### src/rtl/sz_block_framer.sv
// sz_block_framer
// ---------------------------------------------------------------------------
// Pops 64-bit words from the SZ ping-pong merger's FWFT output and groups them
// into blocks of BLOCK_WORDS data words. Each block is closed by a trailer
// word {8'hA5, seq[7:0], count[15:0], chk[31:0]} flagged with out_last=1.
// A flush pulse closes the current partial block once the input runs dry;
// a flush with no partial block emits nothing and just retires.
//
// Optional feature macro: SZ_FRAMER_CHECKSUM_EN
//   defined   : chk folds every data word (chk ^= w[63:32] ^ w[31:0])
//   undefined : no checksum logic, trailer [31:0] = 32'h0
//
// Parameters:
//   BLOCK_WORDS  data words per full block (1..65535)
// Ports:
//   clk, rst            clock, asynchronous active-high reset
//   in_data/in_valid    merger FWFT word and presence flag
//   in_read             pop strobe (combinational), word consumed on the edge
//   flush / flush_done  close-partial-block request / one-cycle retire pulse
//   out_data/valid/last registered output stream word, last = trailer
//   out_ready           consumer accept
//   blocks_sent         trailers accepted by the consumer (wraps)
//   busy                block in progress, trailer pending, output or flush pending
// ---------------------------------------------------------------------------
module sz_block_framer #(
    parameter int BLOCK_WORDS = 256
) (
    input  logic        clk,
    input  logic        rst,
    input  logic [63:0] in_data,
    input  logic        in_valid,
    output logic        in_read,
    input  logic        flush,
    output logic        flush_done,
    output logic [63:0] out_data,
    output logic        out_valid,
    output logic        out_last,
    input  logic        out_ready,
    output logic [15:0] blocks_sent,
    output logic        busy
);

    typedef enum logic [0:0] {
        ST_DATA    = 1'b0,
        ST_TRAILER = 1'b1
    } state_t;

    localparam logic [15:0] BLOCK_WORDS_C = BLOCK_WORDS[15:0];

    state_t      state_q, state_d;
    logic [15:0] count_q, count_d;
    logic [7:0]  seq_q, seq_d;
    logic        flush_pending_q, flush_pending_d;
    logic        flush_done_q, flush_done_d;
    logic [63:0] out_data_q, out_data_d;
    logic        out_valid_q, out_valid_d;
    logic        out_last_q, out_last_d;
    logic [15:0] blocks_sent_q, blocks_sent_d;
    logic        in_read_s;
    logic        slot_free_s;
    logic [31:0] chk_s;

`ifdef SZ_FRAMER_CHECKSUM_EN
    logic [31:0] chk_q, chk_d;
    assign chk_s = chk_q;
`else
    assign chk_s = 32'h0;
`endif

    // The output register can take a new word when empty or being drained.
    assign slot_free_s = ~out_valid_q | out_ready;

    // Framing FSM: next state, block bookkeeping and output register load.
    always_comb begin
        state_d         = state_q;
        count_d         = count_q;
        seq_d           = seq_q;
        flush_pending_d = flush_pending_q;
        flush_done_d    = 1'b0;
        out_data_d      = out_data_q;
        out_last_d      = out_last_q;
        in_read_s       = 1'b0;
`ifdef SZ_FRAMER_CHECKSUM_EN
        chk_d           = chk_q;
`endif
        // A handshaken word leaves the register unless reloaded below.
        if (out_valid_q && out_ready) begin
            out_valid_d = 1'b0;
        end else begin
            out_valid_d = out_valid_q;
        end

        case (state_q)
            ST_DATA: begin
                if (in_valid && slot_free_s) begin
                    in_read_s   = 1'b1;
                    out_data_d  = in_data;
                    out_valid_d = 1'b1;
                    out_last_d  = 1'b0;
                    count_d     = count_q + 16'd1;
`ifdef SZ_FRAMER_CHECKSUM_EN
                    chk_d       = chk_q ^ in_data[63:32] ^ in_data[31:0];
`endif
                    if ((count_q + 16'd1) == BLOCK_WORDS_C) begin
                        state_d = ST_TRAILER;
                    end else begin
                        state_d = ST_DATA;
                    end
                end else if (flush_pending_q && !in_valid) begin
                    // Input is dry: close the partial block, or retire an
                    // empty flush without emitting an empty block.
                    if (count_q != 16'd0) begin
                        state_d = ST_TRAILER;
                    end else begin
                        flush_pending_d = 1'b0;
                        flush_done_d    = 1'b1;
                    end
                end else begin
                    state_d = ST_DATA;
                end
            end
            ST_TRAILER: begin
                if (slot_free_s) begin
                    out_data_d  = {8'hA5, seq_q, count_q, chk_s};
                    out_valid_d = 1'b1;
                    out_last_d  = 1'b1;
                    count_d     = 16'd0;
                    seq_d       = seq_q + 8'd1;
`ifdef SZ_FRAMER_CHECKSUM_EN
                    chk_d       = 32'h0;
`endif
                    // Any trailer, natural or flushed, retires a pending flush.
                    if (flush_pending_q) begin
                        flush_pending_d = 1'b0;
                        flush_done_d    = 1'b1;
                    end else begin
                        flush_pending_d = flush_pending_q;
                    end
                    state_d = ST_DATA;
                end else begin
                    state_d = ST_TRAILER;
                end
            end
            default: begin
                state_d = ST_DATA;
            end
        endcase

        // New requests merge into an outstanding one.
        flush_pending_d = flush_pending_d | flush;
    end

    // Trailer handshake counter.
    always_comb begin
        if (out_valid_q && out_ready && out_last_q) begin
            blocks_sent_d = blocks_sent_q + 16'd1;
        end else begin
            blocks_sent_d = blocks_sent_q;
        end
    end

    // State and datapath registers with asynchronous reset.
    always_ff @(posedge clk or posedge rst) begin
        if (rst) begin
            state_q         <= ST_DATA;
            count_q         <= 16'd0;
            seq_q           <= 8'd0;
            flush_pending_q <= 1'b0;
            flush_done_q    <= 1'b0;
            out_data_q      <= 64'd0;
            out_valid_q     <= 1'b0;
            out_last_q      <= 1'b0;
            blocks_sent_q   <= 16'd0;
`ifdef SZ_FRAMER_CHECKSUM_EN
            chk_q           <= 32'h0;
`endif
        end else begin
            state_q         <= state_d;
            count_q         <= count_d;
            seq_q           <= seq_d;
            flush_pending_q <= flush_pending_d;
            flush_done_q    <= flush_done_d;
            out_data_q      <= out_data_d;
            out_valid_q     <= out_valid_d;
            out_last_q      <= out_last_d;
            blocks_sent_q   <= blocks_sent_d;
`ifdef SZ_FRAMER_CHECKSUM_EN
            chk_q           <= chk_d;
`endif
        end
    end

    assign in_read     = in_read_s;
    assign flush_done  = flush_done_q;
    assign out_data    = out_data_q;
    assign out_valid   = out_valid_q;
    assign out_last    = out_last_q;
    assign blocks_sent = blocks_sent_q;
    assign busy        = (count_q != 16'd0) | (state_q == ST_TRAILER) |
                         out_valid_q | flush_pending_q;

endmodule

### config.mk
export PLATFORM = asap7
export DESIGN_NAME = sz_block_framer
export DESIGN_NICKNAME = d
export VERILOG_FILES = /design/src/rtl/sz_block_framer.sv
export SDC_FILE = /design/constraint.sdc
export NUM_CORES = 1
export LEC_CHECK = 0
export BUFFER_PORTS_ARGS = -buffer_cell BUFx2_ASAP7_75t_R
export CORE_MARGIN = 2
export CORE_UTILIZATION = 45
export CORNER = BC
export DETAILED_ROUTE_END_ITERATION = 10
export GPL_ROUTABILITY_DRIVEN = 0
export GPL_TIMING_DRIVEN = 0
export PLACE_DENSITY_LB_ADDON = 0.3
export SLEW_MARGIN = 20
export SYNTH_ARGS = -nofsm -noshare
export SYNTH_HDL_FRONTEND = slang
export SYNTH_SLANG_ARGS = --single-unit
### constraint.sdc
# times in ps, capacitances in fF
create_clock -name clk -period 598 [get_ports clk]
set_input_delay 89.7 -clock clk [delete_from_list [all_inputs] [get_ports clk]]
set_output_delay 89.7 -clock clk [all_outputs]
set_load 3 [all_outputs]
Word-level counts from Yosys, hierarchy flattened
Cells that the tools add are included.
{ "word_totals": {"register_bits": 109, "output_inout_bits": 85} }
{ "op_classes": {"addsub": 3, "n_eq_ne": 3, "mux": 32, "n_bitwise": 7, "n_reduce_logical": 8} }
{ "ops": {"columns": ["operator", "count"], "rows": [
  ["$mux W64", 2],
  ["$pmux W64 S2", 1],
  ["$add A16 B1 Y16 const B", 2],
  ["$mux W16", 2],
  ["$pmux W16 S2", 1],
  ["$mux W1", 21],
  ["$eq A16 B9 Y1 const B", 1],
  ["$reduce_bool A16 Y1", 1],
  ["$pmux W1 S2", 5],
  ["$add A8 B1 Y8 const B", 1],
  ["$or A1 B1 Y1", 5],
  ["$logic_and A1 B1 Y1", 4],
  ["$reduce_and A2 Y1", 2],
  ["$ne A2 B1 Y1 const B", 1],
  ["$ne A2 B2 Y1 const B", 1],
  ["$not A1 Y1", 2],
  ["$logic_not A1 Y1", 1]
]} }

Logic depth before layout (Yosys ltp)
Gate-level depths: netlist of run 1.
{ "logic_depth": {"depth_word": 6, "ltp_mapped": 7} }

Worst setup path before layout of run 1
Ideal clock, no wire load.
{ "synth_timing": {"path_kind": "in2out", "from": "input port out_ready", "to": "output port in_read", "t_arrival_ps": 180.8, "required_time_ps": 508.3, "setup_slack_ps": 327.5, "path_stages": 4, "n_path_buf": 1, "cell_sequence": "OA21x2 > NAND2x1 > INVx1 > BUFx2"} }
{ "synth_via": {"elab_chain_len": 4} }
{ "synth_rtl": {"columns": ["element", "line", "text"], "rows": [
  ["start: declaration", "38", "input logic out_ready,"],
  ["$or A1 B1 Y1", "71", "assign slot_free_s = ~out_valid_q | out_ready;"],
  ["$logic_and A1 B1 Y1", "95", "if (in_valid && slot_free_s) begin"],
  ["$mux W1", "95", null],
  ["$mux W1", "93", "case (state_q)"],
  ["end: declaration", "32", "output logic in_read,"]
]} }
Every way passes these cells.

Final worst setup path of run 1
{ "layout_timing": {"from": "register count_q[13]", "to": "output port busy"} }
{ "layout_via": {"elab_chain_len": 4} }
{ "layout_rtl": {"columns": ["element", "line", "text"], "rows": [
  ["start: declaration", "51", "logic [15:0] count_q, count_d;"],
  ["start signal: assignment", "179", "count_q <= count_d;"],
  ["$reduce_bool A16 Y1", "199", "assign busy = (count_q != 16'd0) | (state_q == ST_TRAILER) |"],
  ["$or A1 B1 Y1 (2 in series)", "199", null],
  ["$or A1 B1 Y1", "200", "out_valid_q | flush_pending_q;"],
  ["end: declaration", "40", "output logic busy"]
]} }
Every way passes these cells.

==> results.ini, run 1 <==
[run_status]
outcome = finished clean

[global_route]
grt_max_degree = 44
grt_util_m2 = 0.150
m4_usage = 0.0518
grt_busiest_layer = M3
grt_pass1_vias = 5531
grtUsageTotal = 0.0780
grt_pass1_wl_mm = 2.87
grt.m3_usage = 0.153
overflow = 0

[setup_path]
crit_start = count_q[13]
crit_fanout = 6
reg2reg_from = out_valid
cp-end-kind = output pin
crit_type = reg -> out
crit_arrival_ps = 257
cp-start-kind = register
cp.required_ps = 508

[clock_tree]
h-tree-depth = 3
post-cts-setup-buffers = 0
cts.sink_count = 109
cts_resized = 0
hold_buffers = 0
tritoncts = done
clkTransAtPathRegs_ps = 23
clk_latency_ps = 51
tritoncts.num_buffers = 9
cts_buffer_depth = 2
cts_root_buf = BUFx4

[power]
max-vdd-ir-drop_uv = 2700
switchingPower_uw = 480
p_per_area_nw_per_um2 = 12200
p_total_mw = 1.19
p_seq_frac = 0.394
leakage_nw = 43.5
clock_power_share = 0.133
swShare = 0.405
p_int_uw = 706
pwr-share-comb = 0.473

[sta]
fin_crit_ps = 347
tns_ps = 0
finalCritPeriodShare = 0.579
hold_ws_ps = 39.4
fmax_mhz = 2890
layout_setup_ws_ps = 251
finalHoldViolCount = 0
drv_slew = 0
fin_worst_skew_ps = 4.26
tightest_slew_ps = 74.6
slew_headroom = 0.767
finalSetupViolCount = 0
rsz0062_at_grt = no

[route]
via_count = 5787
wl_per_cell_um = 2.14
drt_iter0_drc = 163
routed_wl_mm = 1.87
routed_via_density = 6.62
ant_nets = 0
remaining_drc_errors = 0
firstDrtPassIters = 4

[placed_design]
io_buffers = 153
dp.cells = 858
post-dp-hpwl_mm = 1.47
pre_cts_ws_ps = 271
dpl-instance-area_um2 = 95.5

[logic_synthesis]
async_flop_share = 1.00
syn-cell-area_um2 = 76.3
yosysMostFrequentCell = DFFASRHQNx1
synth_largest_area_cell = DFFASRHQNx1
ys.flop_type = DFFASRHQNx1
ys_ff_latch = 109
synth_warnings = 1
synthCells = 501
avgSynthCellArea_um2 = 0.152
yosys-top-cells-area = DFFASRHQNx1 54%, INVx1 5.9%, AO32x1 5.8%
synth_top_area_share = 0.542
ys_seq_area_frac = 0.542
synth_common_cells = 109 x DFFASRHQNx1, 102 x INVx1, 38 x AO32x1, 34 x BUFx2, 32 x NAND2x1
yosys.cell_types.count = 25

[layout]
diodes = 0
fin_nets = 844
nFillCells = 925
final_cell_area_um2 = 97.3
syn2layout_area_growth_pct = 27.6
finalNonFillerCells = 874
drive_gt1_frac = 0.358
final_util = 0.592

[worst_hold_path]
hp-start = out_data[55]
hold_class = reg -> reg

[floorplan]
fp.coreArea_um2 = 164
rows = 47
die_y_um = 17.0
die_area_um2 = 290
io_pins = 154
initial_utilization = 0.464
fp.dieW_um = 17.0

[run]
drv_cap = 0

## path summary, 6_finish.rpt
kind	endpoint	slack, ps	cells after the start
max	busy	251	6
min	out_data[55]	39	1
max reg2reg	blocks_sent[15]	358	5
min reg2reg	out_data[55]	39	1
max in group asynchronous	out_data[45]	458	4
min in group asynchronous	out_data[13]	49	2
## metal layers
| layer | wire length, µm | vias up |
|---|---|---|
| M7 | 0 | - |
| M4 | 281 | 94 |
| M3 | 885 | 383 |
| M6 | 0 | 0 |
| M2 | 597 | 3183 |
| M5 | 106 | 4 |
| M1 | - | 2123 |
## critical path, cell delays in order, from the launching register on
cell	delay, ps
DFFASRHQNx1	60
AND4x1	28
AND5x1	30
AND5x1	39
AND4x1	24
INVx1	7
BUFx2	17
## power groups by stage
stage	clock network, mW	logic, mW	registers (mW)
3_3_place_gp	0	0.555	0.475
3_5_place_dp	0	0.564	0.475
6_report	0.158	0.562	0.467
5_1_grt	0.166	0.589	0.473
2_1_floorplan	0	0.413	0.466
4_1_cts	0.159	0.566	0.467
## sequential cells by signal, indices dropped and copies added, names as in the netlist
signal,count
state_q,1
count_q,16
out_valid,1
out_data,64
flush_done,1
seq_q,8
blocks_sent,16
out_last,1
flush_pending_q,1
## cells in the final DEF (no fill, tap or decap), types with 7 or more instances in the layout
cell,instances
OR4x1,8
AND2x2,8
NOR2x1,10
AO21x1,12
OA21x2,7
OA211x2,30
BUFx4,9
OR2x2,7
NAND2x1,32
OR3x1,15
AO32x1,38
BUFx2,190
XNOR2x2,17
AOI21x1,26
AND3x1,7
TIEHIx1,109
INVx1,101
DFFASRHQNx1,109
OAI21x1,15
## layout make-up
class                   instances  area (µm²)  share of cell area
repair buffers                155        11.8               0.121
flip-flops and latches        109        41.3               0.425
clock buffers                  14        1.60              0.0165
tie cells                     109        4.77              0.0490
multi-input cells             255        27.9               0.287
clock inverters                 2       0.175             0.00180
plain buffers                  34        2.48              0.0255
well taps                      94        2.74              0.0282
inverters                     102        4.49              0.0461
## kinds of logic (layout without fill, tap and decap cells)
| group | after synthesis | after routing | share of synthesized area |
|---|---|---|---|
| buf+inv | 136 | 307 | 0.0910 |
| flops | 109 | 109 | 0.542 |
| simple gates | 100 | 100 | 0.121 |
| compound gates | 132 | 132 | 0.197 |
| other cells | 1 | 109 | 0.000574 |
| xor+xnor | 23 | 23 | 0.0488 |
Power figures use the tool's default switching activity.
==> run 2: changes to the inputs <==
Clock period 598 ps to 295 ps, I/O delays scaled along.
==> results.ini, run 2 (synthesis gave the netlist of run 1 again) <==
[sta]
drv_slew = 0
finalCritPeriodShare = 0.965
tightest_slew_ps = 71.8
slew_headroom = 0.776
fmax_mhz = 3510
rsz0062_at_grt = no
finalHoldViolCount = 0
finalSetupViolCount = 0
layout_setup_ws_ps = 10.4
fin_crit_ps = 285
fin_worst_skew_ps = 3.95

[placed_design]
io_buffers = 153
pre_cts_ws_ps = 50.6
post-dp-hpwl_mm = 1.47
dp.cells = 858

[global_route]
grt_pass1_vias = 5553
grt_max_degree = 44
grtUsageTotal = 0.0782
grt_pass1_wl_mm = 2.88
overflow = 0

[setup_path]
cp.required_ps = 251
crit_type = reg -> out
cp-end-kind = output pin
cp-start-kind = register
crit_arrival_ps = 240
r2r_slack_ps = 55
crit_fanout = 3

[route]
routed_via_density = 6.67
firstDrtPassIters = 4
via_count = 5856
wl_per_cell_um = 2.14
drt_iter0_drc = 152
remaining_drc_errors = 0
ant_nets = 0
routed_wl_mm = 1.88

[layout]
largest_register_ffs = 64
final_util = 0.594
multiInputGateArea_um2 = 28.0
nFillCells = 923
seq_area_um2 = 41.3
fin_nets = 848
layout_commonest_cell = BUFx2
diodes = 0
syn2layout_area_growth_pct = 28.2
mostFrequentLayoutCells = 190 x BUFx2, 109 x DFFASRHQNx1, 109 x TIEHIx1
drive_gt1_frac = 0.362
finalNonFillerCells = 878

[power]
p_seq_frac = 0.392
clock_power_share = 0.133
p_per_area_nw_per_um2 = 24700
max-vdd-ir-drop_uv = 4890
pwr-share-comb = 0.476
switchingPower_uw = 975
leakage_nw = 44.2
swShare = 0.405
p_int_mw = 1.43

[floorplan]
fp.coreArea_um2 = 164
io_pins = 154
initial_utilization = 0.464
die_y_um = 17.0
rows = 47
fp.dieW_um = 17.0
die_area_um2 = 290

[clock_tree]
tritoncts = done
h-tree-depth = 3
cts_buffer_depth = 2
tritoncts.num_buffers = 9
clkTransAtPathRegs_ps = 23
clk_latency_ps = 50
cts_root_buf = BUFx4
cts.sink_count = 109

[worst_hold_path]
hold_class = in -> async

[run]
drv_cap = 0

[run_status]
outcome = finished clean

[run 2: worst max-delay path, cell delays in order (launching register included)]
cell	delay, ps
DFFASRHQNx1	47
AND4x1	25
AND5x1	30
AND5x1	39
AND4x1	24
INVx1	7
BUFx2	17
[run 2: final timing paths]
| path | start | end | cells past startpoint |
|---|---|---|---|
| worst max register to register | out_valid | blocks_sent[15] | 5 |
| worst min-delay path | rst | out_data[13] | 2 |
| min in group clk | out_ready | out_valid | 2 |
| worst max-delay path | count_q[13] | busy | 6 |
| max in group asynchronous | rst | out_data[45] | 4 |
| worst min register to register | out_data[55] | out_data[55] | 1 |
[run 2: repair_timing]
action / 4_1_cts / 5_1_grt
setup buffers: 4 / 0
setup endpoints to repair: 1 / 1
resized for setup: 0 / 1
hold buffers: 0 / 0
[run 2: cell type report]
class,count,area share
Clock inverter,2,0.00179
Inverter,102,0.0459
Sequential cell,109,0.423
Clock buffer,14,0.0164
Multi-Input combinational cell,255,0.287
Tap cell,94,0.0280
Buffer,34,0.0254
Timing Repair Buffer,159,0.124
Tie cell,109,0.0488
[run 2: per-stage QoR]
stage                     TNS (ps)  cell area (µm²)  power (mW)  hold slack [ps]
after floorplan                  0             81.0        1.78             38.0
after global placement        -909             94.9        2.09             39.1
after detailed placement         0             95.5        2.11             39.4
after CTS                        0             97.7        2.42             2.44
after global routing             0             97.7        2.50            0.860
final                            0             97.7        2.41             3.65
[run 2: power groups by stage]
| stage | Combinational (mW) | Clock, mW | Sequential (mW) |
|---|---|---|---|
| after floorplan | 0.838 | 0 | 0.945 |
| after global placement | 1.12 | 0 | 0.963 |
| after detailed placement | 1.14 | 0 | 0.963 |
| after CTS | 1.15 | 0.323 | 0.943 |
| final | 1.15 | 0.320 | 0.943 |
| after global routing | 1.20 | 0.337 | 0.956 |
[run 2: layer usage]
metal  vias up  part of all wire  track usage  wire length [µm]
M2        3192              0.32        0.150               605
M1        2131                 -            -                 -
M5           0             0.057       0.0304               107
M7           -                 0            0                 0
M6           0                 0            0                 0
M3         431              0.47        0.153               883
M4         102              0.15       0.0518               284
